===== config.mk =====
export PLATFORM = asap7
export DESIGN_NAME = sm_seq_multiplier
export DESIGN_NICKNAME = d
export VERILOG_FILES = /design/src/rtl/sm_pkg.sv /design/src/rtl/sm_shift_add_dp.sv /design/src/rtl/sm_seq_multiplier.sv
export SDC_FILE = /design/constraint.sdc
export NUM_CORES = 1
export LEC_CHECK = 0
export BUFFER_PORTS_ARGS = -buffer_cell BUFx2_ASAP7_75t_R
export CAP_MARGIN = 20
export CORE_MARGIN = 2
export CORE_UTILIZATION = 65
export CORNER = TC
export DETAILED_ROUTE_END_ITERATION = 8
export GPL_TIMING_DRIVEN = 0
export PLACE_DENSITY = 0.84
export SYNTH_ARGS = -nofsm -noshare
export SYNTH_HDL_FRONTEND = slang
export SYNTH_SLANG_ARGS = --single-unit
export TNS_END_PERCENT = 50

===== constraint.sdc =====
# times in ps, capacitances in fF
create_clock -name clk -period 610 [get_ports clk]
set_clock_uncertainty 20 [all_clocks]
set_input_delay 122 -clock clk [delete_from_list [all_inputs] [get_ports clk]]
set_output_delay 122 -clock clk [all_outputs]
set_load 0.5 [all_outputs]

===== src/rtl/sm_pkg.sv =====
// sm_pkg: shared constants and FSM encoding for the sign-magnitude multiply/add path
package sm_pkg;
  localparam int DEF_MAG_W = 10;
  localparam int SM_W = 2*DEF_MAG_W+1;
  localparam int SIGN_BIT = SM_W-1;
  typedef enum logic [1:0] {IDLE = 2'd0, CALC = 2'd1, DONE = 2'd2} state_t;
endpackage


===== src/rtl/sm_shift_add_dp.sv =====
// sm_shift_add_dp: accumulator, shifting multiplicand and multiplier for the shift-add loop
module sm_shift_add_dp
  import sm_pkg::*;
#(parameter int MAG_W = DEF_MAG_W) (
  input  logic               clk,
  input  logic               rst_n,
  input  logic               load,
  input  logic               step,
  input  logic [MAG_W-1:0]   a_mag,
  input  logic [MAG_W-1:0]   b_mag,
  output logic [2*MAG_W-1:0] acc_next
);
  logic [2*MAG_W-1:0] acc, mcand;
  logic [MAG_W-1:0]   mplier;
  assign acc_next = mplier[0] ? acc + mcand : acc;
  always_ff @(posedge clk or negedge rst_n)
    if (!rst_n) begin
      acc    <= '0;
      mcand  <= '0;
      mplier <= '0;
    end else if (load) begin
      acc    <= '0;
      mcand  <= {{MAG_W{1'b0}}, a_mag};
      mplier <= b_mag;
    end else if (step) begin
      acc    <= acc_next;
      mcand  <= mcand << 1;
      mplier <= mplier >> 1;
    end
endmodule


===== src/rtl/sm_seq_multiplier.sv =====
// sm_seq_multiplier: iterative sign-magnitude multiplier with valid/ready on both sides
module sm_seq_multiplier
  import sm_pkg::*;
#(parameter int MAG_W = DEF_MAG_W) (
  input  logic             clk,
  input  logic             rst_n,
  input  logic             in_valid,
  output logic             in_ready,
  input  logic [MAG_W:0]   a,
  input  logic [MAG_W:0]   b,
  output logic             out_valid,
  input  logic             out_ready,
  output logic [2*MAG_W:0] product,
  output logic             busy
);
  localparam int CW = $clog2(MAG_W+1);
  state_t state, state_nx;
  logic [CW-1:0] count;
  logic sign, accept, last, zero;
  logic [2*MAG_W-1:0] acc_next;
  assign accept = state == IDLE && in_valid;
  assign last   = state == CALC && count == CW'(MAG_W-1);
  // -0 operands count as zero so the product never carries a negative sign on zero
  assign zero   = a[MAG_W-1:0] == '0 || b[MAG_W-1:0] == '0;
  sm_shift_add_dp #(.MAG_W(MAG_W)) u_dp (
    .clk      (clk),
    .rst_n    (rst_n),
    .load     (accept),
    .step     (state == CALC),
    .a_mag    (a[MAG_W-1:0]),
    .b_mag    (b[MAG_W-1:0]),
    .acc_next (acc_next)
  );
  always_ff @(posedge clk or negedge rst_n)
    if (!rst_n) state <= IDLE;
    else state <= state_nx;
  always_comb
    state_nx = state == IDLE ? (in_valid ? (zero ? DONE : CALC) : IDLE) :
               state == CALC ? (last ? DONE : CALC) :
               state == DONE ? (out_ready ? IDLE : DONE) : IDLE;
  always_comb begin
    in_ready  = state == IDLE;
    out_valid = state == DONE;
    busy      = state == CALC || state == DONE;
  end
  always_ff @(posedge clk or negedge rst_n)
    if (!rst_n) begin
      count   <= '0;
      sign    <= 1'b0;
      product <= '0;
    end else begin
      if (accept) begin
        count <= '0;
        sign  <= a[MAG_W] ^ b[MAG_W];
        if (zero) product <= '0;
      end else if (state == CALC) count <= count + 1'b1;
      if (last) product <= {sign, acc_next};
    end
endmodule


==> impl_metrics.json, run 1 <==
{
  "synth_area_sq_um": 76.8,
  "fp-row-count": 39,
  "fin_crit_ps": 443,
  "total_leakage_power_nw": 62.0,
  "crit_chain": "INVx1 > NAND2x1 > BUFx2 > NAND2x1 > BUFx2",
  "synthDistinctLibCells": 44,
  "p_sw_mw": 0.452,
  "grt_pass1_wl_microns": 2690,
  "worst-setup-path-type": "reg -> out",
  "cts.path.max_buffers": 2,
  "comb_power_share_pct": 63.8,
  "drv_slew": 0,
  "synthTopCellsByArea": "DFFASRHQNx1 38%, AO32x1 7.1%, XNOR2x2 4.6%",
  "min_path_type": "reg -> reg",
  "crit_fanout": 10,
  "sequentialPowerShare_pct": 26.7,
  "p_clk_share_pct": 9.5,
  "rsz0062_at_grt": "false",
  "worst_slew_pin_slew_ps": 112,
  "synthArstFlopShare_pct": 100,
  "wl_m3_microns": 841,
  "switching_share_pct": 41.3,
  "cts_setup_buffers": 0,
  "ctsRootBufferMaster": "BUFx4",
  "layout-drive-gt1-share_pct": 34.8,
  "setup_viol": 0,
  "vias_per_cell": 7.57,
  "fmax_mhz": 2260,
  "cts_tree": "built",
  "critPathTopFamily": "buffers and inverters",
  "grt_max_degree": 33,
  "cts.sinks": 78,
  "hold_ws_ps": 41.0,
  "yosysSeqAreaShare_pct": 38.5,
  "io_pins": 50,
  "endpoint_kind": "primary output",
  "dr.pass1.iters": 4,
  "vias": 5848,
  "drc": 0,
  "yosysTopAreaCell": "DFFASRHQNx1",
  "slowest_delay_ps": 79,
  "wl_m4_microns": 248,
  "vdd_drop_max_uv": 6180,
  "final_util_pct": 77.9,
  "synth_commonest_cells": "78 x DFFASRHQNx1, 71 x INVx1, 47 x AO32x1, 40 x AO21x1, 29 x BUFx2",
  "synth_seq_cells": 78,
  "htreeDepth": 3,
  "fin_tns_setup_ps": 0,
  "die_h_microns": 14.9,
  "relSlewSlack_pct": 65.1,
  "grt_overflow_total": 0,
  "syn_inst": 551,
  "crit_required_ps": 468,
  "cp-start-kind": "flop",
  "post_drt_wl_per_cell_microns": 2.19,
  "place_congestion": 0.574,
  "routed_wl_microns": 1700,
  "synth_most_common_cell": "DFFASRHQNx1",
  "clock_latency_ps": 65,
  "drtAntennaViolNets": 0,
  "start_util_pct": 67.6,
  "yosys_warnings": 1,
  "portBuffers": 49,
  "diodes": 0,
  "fin_total_pwr_mw": 1.09,
  "cts_resized": 0,
  "cp.arrival_ps": 301,
  "core-area_sq_um": 114,
  "syn_to_final_growth_pct": 15.3,
  "fill_cells": 561,
  "clk_pin_slew_ps": 25,
  "dp.final_hpwl_microns": 1310,
  "cts_made_buffers": 9,
  "status": "finished clean",
  "fin_nets": 717,
  "die_area_sq_um": 221,
  "ys.flop_type": "DFFASRHQNx1",
  "track_usage_pct": 9.19,
  "drtIter0Drc": 140,
  "critPathSlowestCell": "DFFASRHQNx1",
  "grt_pass1_vias": 5291,
  "path_buf_inv": 3,
  "die_w_microns": 14.9,
  "power_density_nw_per_um2": 12300,
  "finalHoldViolations": 0,
  "syn_avg_cell_area_sq_um": 0.139,
  "finalCritPeriodShare_pct": 72.6,
  "holdBufCountCts": 0,
  "synth_top_area_share_pct": 38.5,
  "power.internal_mw": 0.641,
  "wl_m2_microns": 552,
  "maxCapViolations": 0
}
-- cells by family (layout without fill, tap and decap cells) --
logic type | after synthesis | in the layout | synth area share, %
compound gates | 163 | 163 | 24.6
simple gates | 136 | 136 | 16.2
buf+inv | 113 | 180 | 8.52
flops | 78 | 78 | 38.5
xor+xnor | 45 | 45 | 9.45
fa+ha+maj | 15 | 15 | 2.68
other cells | 1 | 78 | 0.0569
-- layout make-up --
cell class / count / area (sq um) / share of cell area, %
plain buffers: 42 / 3.44 / 3.89
multi-input cells: 359 / 40.7 / 45.9
clock buffers: 14 / 1.72 / 1.94
repair buffers: 51 / 4.21 / 4.76
tie cells: 78 / 3.41 / 3.85
clock inverters: 2 / 0.146 / 0.165
well taps: 78 / 2.27 / 2.57
inverters: 71 / 3.11 / 3.51
flip-flops and latches: 78 / 29.6 / 33.4
-- final timing paths --
| path | start | to | slack (ps) | cells past startpoint |
|---|---|---|---|---|
| max | state[0] | busy | 167 | 5 |
| min | product[5] | product[5] | 41 | 1 |
| max reg2reg | u_dp.acc[1] | product[16] | 179 | 10 |
| min reg2reg | product[5] | product[5] | 41 | 1 |
| max in group asynchronous | rst_n | u_dp.mplier[3] | 408 | 3 |
| min in group asynchronous | rst_n | u_dp.acc[14] | 50 | 1 |
-- layer usage --
| metal | track usage [%] | part of all wire [%] | vias up |
|---|---|---|---|
| M1 | - | - | 2123 |
| M2 | 20.5 | 33 | 3165 |
| M3 | 18.8 | 50 | 505 |
| M4 | 2.92 | 15 | 55 |
| M5 | 2.57 | 3.2 | 0 |
| M6 | 0 | 0 | 0 |
| M7 | 0 | 0 | - |
-- registers in the layout (all words and copies together), names as in the netlist --
signal / count
count: 4
state: 2
u_dp.mcand: 20
u_dp.mplier: 10
sign: 1
product: 21
u_dp.acc: 20
-- through the flow --
step           cell area [sq um]  worst slack [ps]  instances
3_5_place_dp                86.7               183        757
2_1_floorplan               80.2               206        628
3_3_place_gp                86.1               186        755
6_report                    88.6               167        773
5_1_grt                     88.6               158        773
4_1_cts                     88.6               170        773
-- power groups by stage --
| stage | clock, mW | sequential [mW] | combinational [mW] |
|---|---|---|---|
| final | 0.104 | 0.292 | 0.698 |
| after global routing | 0.109 | 0.296 | 0.727 |
| after CTS | 0.104 | 0.292 | 0.695 |
| after detailed placement | 0 | 0.296 | 0.692 |
| after global placement | 0 | 0.293 | 0.678 |
| after floorplan | 0 | 0.288 | 0.597 |
-- placed cells by master (no fill, tap or decap), types with 16 or more instances in the layout --
cell,Yosys,layout
TIEHIx1,1,78
AO21x1,40,40
AO32x1,47,47
OR3x1,28,28
OA21x2,25,25
AND3x1,17,17
XOR2x2,20,20
OAI21x1,22,22
DFFASRHQNx1,78,78
AND2x2,16,16
BUFx2,29,79
INVx1,71,71
XNOR2x2,22,22
NAND2x1,28,28
(Power assumes the default switching activity.)
==> inputs of run 2 (changes only) <==
--- a/config.mk
+++ b/config.mk
@@ -8,11 +8,11 @@
 export BUFFER_PORTS_ARGS = -buffer_cell BUFx2_ASAP7_75t_R
 export CAP_MARGIN = 20
 export CORE_MARGIN = 2
-export CORE_UTILIZATION = 65
+export CORE_UTILIZATION = 61
 export CORNER = TC
 export DETAILED_ROUTE_END_ITERATION = 8
 export GPL_TIMING_DRIVEN = 0
-export PLACE_DENSITY = 0.84
+export PLACE_DENSITY = 0.8
 export SYNTH_ARGS = -nofsm -noshare
 export SYNTH_HDL_FRONTEND = slang
 export SYNTH_SLANG_ARGS = --single-unit
==> constraint.sdc (replaced) <==
# times in ps, capacitances in fF
create_clock -name clk -period 450 [get_ports clk]
set_clock_uncertainty 20 [all_clocks]
set_input_delay 90 -clock clk [delete_from_list [all_inputs] [get_ports clk]]
set_output_delay 90 -clock clk [all_outputs]
set_load 0.5 [all_outputs]
==> impl_metrics.json, run 2 (synthesis results as in run 1) <==
{
  "layout-drive-gt1-share_pct": 34.8,
  "portBuffers": 49,
  "cts_tree": "built",
  "io_pins": 50,
  "vias": 5839,
  "power_density_nw_per_um2": 16900,
  "core-area_sq_um": 120,
  "path_common_cell": "OA211x2",
  "crit_fanout": 4,
  "fin_nets": 717,
  "place_congestion": 0.578,
  "ctsRootBufferMaster": "BUFx4",
  "layout_common_cells": "78 x BUFx2, 78 x DFFASRHQNx1, 78 x TIEHIx1",
  "die_area_sq_um": 232,
  "post_drt_wl_per_cell_microns": 2.19,
  "clock_latency_ps": 66,
  "htreeDepth": 3,
  "diodes": 0,
  "finalCritPeriodShare_pct": 96.5,
  "cts_setup_buffers": 0,
  "relSlewSlack_pct": 62.6,
  "wl_m4_microns": 217,
  "vias_per_cell": 7.53,
  "syn_to_final_growth_pct": 15.7,
  "grt_pass1_vias": 5246,
  "track_usage_pct": 8.93,
  "critPathSlowestCell": "DFFASRHQNx1",
  "wl_m2_microns": 582,
  "worst-setup-path-type": "reg -> reg",
  "total_leakage_power_nw": 62.5,
  "clk_pin_slew_ps": 26,
  "die_w_microns": 15.2,
  "drtIter0Drc": 148,
  "largestRegisters": "product x21, u_dp.acc x20, u_dp.mcand x20",
  "status": "finished clean",
  "rsz0062_at_grt": "false",
  "cts.path.max_buffers": 2,
  "crit_required_ps": 490,
  "worst_slew_pin_slew_ps": 120,
  "die_h_microns": 15.2,
  "start_util_pct": 64.0,
  "grt_max_degree": 32,
  "maxCapViolations": 0,
  "grt_pass1_wl_microns": 2660,
  "finalHoldViolations": 0,
  "cp.arrival_ps": 475,
  "setup_viol": 0,
  "fin_crit_ps": 434,
  "slowest_delay_ps": 69,
  "top_register": "product",
  "cp-start-kind": "flop",
  "crit_chain": "INVx1 > FAx1 > MAJx2 > OA211x2 > OA31x2 > OR4x1 > OA211x2 > XNOR2x1 > OA211x2 > AO21x2",
  "wl_m3_microns": 854,
  "min_path_type": "in -> reg",
  "cts_made_buffers": 9,
  "fin_tns_setup_ps": 0,
  "routed_wl_microns": 1690,
  "drc": 0,
  "drv_slew": 0,
  "drtAntennaViolNets": 0,
  "vdd_drop_max_uv": 9140,
  "largest_reg_flops": 21,
  "grt_overflow_total": 0,
  "holdBufCountCts": 0,
  "final_util_pct": 74.0,
  "endpoint_kind": "flop",
  "dp.final_hpwl_microns": 1300,
  "fp-row-count": 40,
  "cts_resized": 0,
  "cts.sinks": 78,
  "fmax_mhz": 2300,
  "dr.pass1.iters": 4
}
run 2: cell types whose count changed in the layout (fill, tap and decap cells not counted):
cell / previous run / this run
BUFx10: 1 / 4
BUFx8: 3 / 1
INVx3: 2 / 0
INVx5: 0 / 2
BUFx2: 79 / 78
run 2: where the power goes:
group | switching [mW] | total (mW) | internal (mW)
clock network | 0.0747 | 0.158 | 0.0831
logic | 0.470 | 0.945 | 0.476
registers | 0.0733 | 0.396 | 0.322
run 2: worst paths after layout:
path                              from        endpoint  slack (ps)  cells past startpoint
min reg2reg                 product[5]      product[5]          41                      1
min                          out_ready        state[1]          11                      2
max                        u_dp.acc[1]     product[16]          16                     10
min in group asynchronous        rst_n     product[16]          19                      1
max in group asynchronous        rst_n  u_dp.mplier[1]         273                      3
max reg2reg                u_dp.acc[1]     product[16]          16                     10
run 2: critical path: cells and delay by family (launching register included):
family | cells | cell delay [ps]
adders and majority gates | 2 | 74
buffers and inverters | 1 | 27
DFF | 1 | 69
xor gates and xnor gates | 1 | 24
and+or+nand+nor | 1 | 38
AOI/OAI and AO/OA | 5 | 174
run 2: per-layer routing:
layer | up-vias | global-route usage [%] | part of all wire [%]
M1 | 2121 | - | -
M6 | 0 | 0 | 0
M2 | 3229 | 20.2 | 34
M7 | - | 0 | 0
M5 | 2 | 2.20 | 2.3
M3 | 447 | 18.3 | 50
M4 | 40 | 2.82 | 13
run 2: layout make-up:
type	instances	area, sq um
tie	78	3.41
sequential	78	29.6
clock inverter	2	0.204
multi-input combinational	359	40.7
clock buffer	14	1.91
inverter	71	3.11
fill	631	31.3
timing repair buffer	51	4.21
buffer	42	3.44
tap	80	2.33
run 2: per-stage QoR:
stage,power [mW],cells,setup slack (ps),area (sq um),hold WS (ps)
final,1.50,775,15.7,88.9,11.5
after CTS,1.49,775,16.7,88.9,10.7
after global placement,1.32,757,25.0,86.1,41.6
after detailed placement,1.34,759,21.5,86.8,43.7
after global routing,1.55,775,6.90,88.9,6.63
after floorplan,1.20,628,45.9,80.2,35.0
==> inputs of run 3 (changes only) <==
--- a/config.mk
+++ b/config.mk
@@ -7,6 +7,7 @@
 export LEC_CHECK = 0
 export BUFFER_PORTS_ARGS = -buffer_cell BUFx2_ASAP7_75t_R
 export CAP_MARGIN = 20
+export CORE_ASPECT_RATIO = 1.25
 export CORE_MARGIN = 2
 export CORE_UTILIZATION = 61
 export CORNER = TC
==> impl_metrics.json, run 3 (synthesis results as in run 1) <==
{
  "vdd_drop_max_uv": 5540,
  "vias": 5807,
  "crit_required_ps": 489,
  "place_ws_ps": 25.8,
  "cts.sinks": 78,
  "die_w_microns": 14.0,
  "holdBufCountCts": 0,
  "track_usage_pct": 8.64,
  "core-area_sq_um": 121,
  "wl_m4_microns": 193,
  "finalHoldViolations": 0,
  "rsz0062_at_grt": "false",
  "setup_viol": 0,
  "dp.final_hpwl_microns": 1320,
  "worst_slew_pin_slew_ps": 98.9,
  "die_area_sq_um": 232,
  "cts_setup_buffers": 0,
  "dp_cells": 769,
  "power_density_nw_per_um2": 16600,
  "start_util_pct": 63.6,
  "fin_total_pwr_mw": 1.48,
  "diodes": 0,
  "r2r_start": "u_dp.acc[1]",
  "drc": 0,
  "critPathSlowestCell": "DFFASRHQNx1",
  "dr.pass1.iters": 4,
  "relSlewSlack_pct": 69.1,
  "fp-row-count": 45,
  "hold_path_startpoint": "out_ready",
  "place_congestion": 0.594,
  "largestRegisters": "product x21, u_dp.acc x20, u_dp.mcand x20",
  "portBuffers": 49,
  "slowest_delay_ps": 69,
  "setup_ws_ps": 19.8,
  "maxCapViolations": 0,
  "path_common_cell": "OA211x2",
  "htreeDepth": 3,
  "reg2regPathDepth": 10,
  "hold_depth": 2,
  "r2r_setup_slack_ps": 20,
  "crit_chain": "INVx1 > FAx1 > MAJx2 > OA211x2 > OA31x2 > OR4x1 > OA211x2 > XNOR2x1 > OA211x2 > AO21x2",
  "finalCritPeriodShare_pct": 95.6,
  "fin_nets": 717,
  "vias_per_cell": 7.41,
  "wl_m3_microns": 900,
  "fin_tns_setup_ps": 0,
  "cp-start-kind": "flop",
  "hold_ws_ps": 11.7,
  "min_path_type": "in -> reg",
  "cts.path.max_buffers": 2,
  "grt_pass1_wl_microns": 2650,
  "grt_pass1_vias": 5334,
  "top_register": "product",
  "cts_resized": 0,
  "wl_m2_microns": 514,
  "final_common_cell": "BUFx2",
  "cp.arrival_ps": 470,
  "status": "finished clean",
  "total_leakage_power_nw": 61.9,
  "routed_wl_microns": 1680,
  "post_drt_wl_per_cell_microns": 2.14,
  "cts_made_buffers": 9,
  "drtIter0Drc": 162,
  "largest_reg_flops": 21,
  "drtAntennaViolNets": 0,
  "die_h_microns": 16.5,
  "io_pins": 50,
  "grt_overflow_total": 0,
  "fmax_mhz": 2320,
  "worst-setup-path-type": "reg -> reg",
  "ctsRootBufferMaster": "BUFx4",
  "crit_fanout": 4,
  "layout.cells.non_filler": 784,
  "clk_pin_slew_ps": 24,
  "fin_crit_ps": 430,
  "holdPathEnd": "state[1]",
  "cts_tree": "built",
  "endpoint_kind": "flop",
  "clock_latency_ps": 64,
  "grt_max_degree": 33,
  "drv_slew": 0,
  "layout-drive-gt1-share_pct": 34.7,
  "syn_to_final_growth_pct": 15.5,
  "layout_common_cells": "79 x BUFx2, 78 x DFFASRHQNx1, 78 x TIEHIx1",
  "r2r-end": "product[16]"
}
run 3: cell types whose count changed in the layout (fill, tap and decap cells not counted), sizes merged:
cell and delta:
BUF -1
run 3: layout make-up:
type                       instances  area [sq um]
buffer                            42          3.44
clock inverter                     2         0.160
clock buffer                      13          1.57
inverter                          71          3.11
fill                             646          31.9
sequential                        78          29.6
timing repair buffer              51          4.21
multi-input combinational        359          40.7
tap                               90          2.62
tie                               78          3.41
run 3: worst max-delay path by stage:
stage / startpoint / slack, ps / cells past startpoint / end
floorplan: u_dp.mcand[0] / 46 / 10 / product[16]
global placement: u_dp.acc[1] / 29 / 10 / product[16]
detailed placement: u_dp.acc[1] / 26 / 10 / product[16]
CTS: u_dp.acc[1] / 22 / 10 / product[16]
global route: u_dp.acc[1] / 11 / 10 / product[16]
finish: u_dp.acc[1] / 20 / 10 / product[16]
run 3: metrics by stage:
step           utilization [%]  instance area [sq um]
6_report                  73.5                   88.8
3_3_place_gp              71.6                   86.4
3_5_place_dp              72.1                   87.0
2_1_floorplan                -                   80.2
5_1_grt                   73.5                   88.8
4_1_cts                   73.5                   88.8
run 3: report_power, final:
part           leakage (nW)  internal (mW)  total (mW)  switching, mW
combinational          46.9          0.476       0.943          0.467
clock                  2.17         0.0660       0.137         0.0711
sequential             12.9          0.322       0.397         0.0742
run 3: per-layer routing:
metal	global-route usage, %	up-vias	share of wire (%)
M7	0	-	0
M6	0	0	0
M5	2.64	2	4.0
M4	2.11	61	12
M3	19.0	438	54
M2	17.9	3185	31
M1	-	2121	-
run 3: worst max-delay path: cells and delay by family, from the launching register on:
kind | cells | cell delay [ps]
AOI/OAI and AO/OA | 5 | 172
xor gates and xnor gates | 1 | 23
adders and majority gates | 2 | 74
buffers and inverters | 1 | 27
DFF | 1 | 69
and+or+nand+nor | 1 | 39
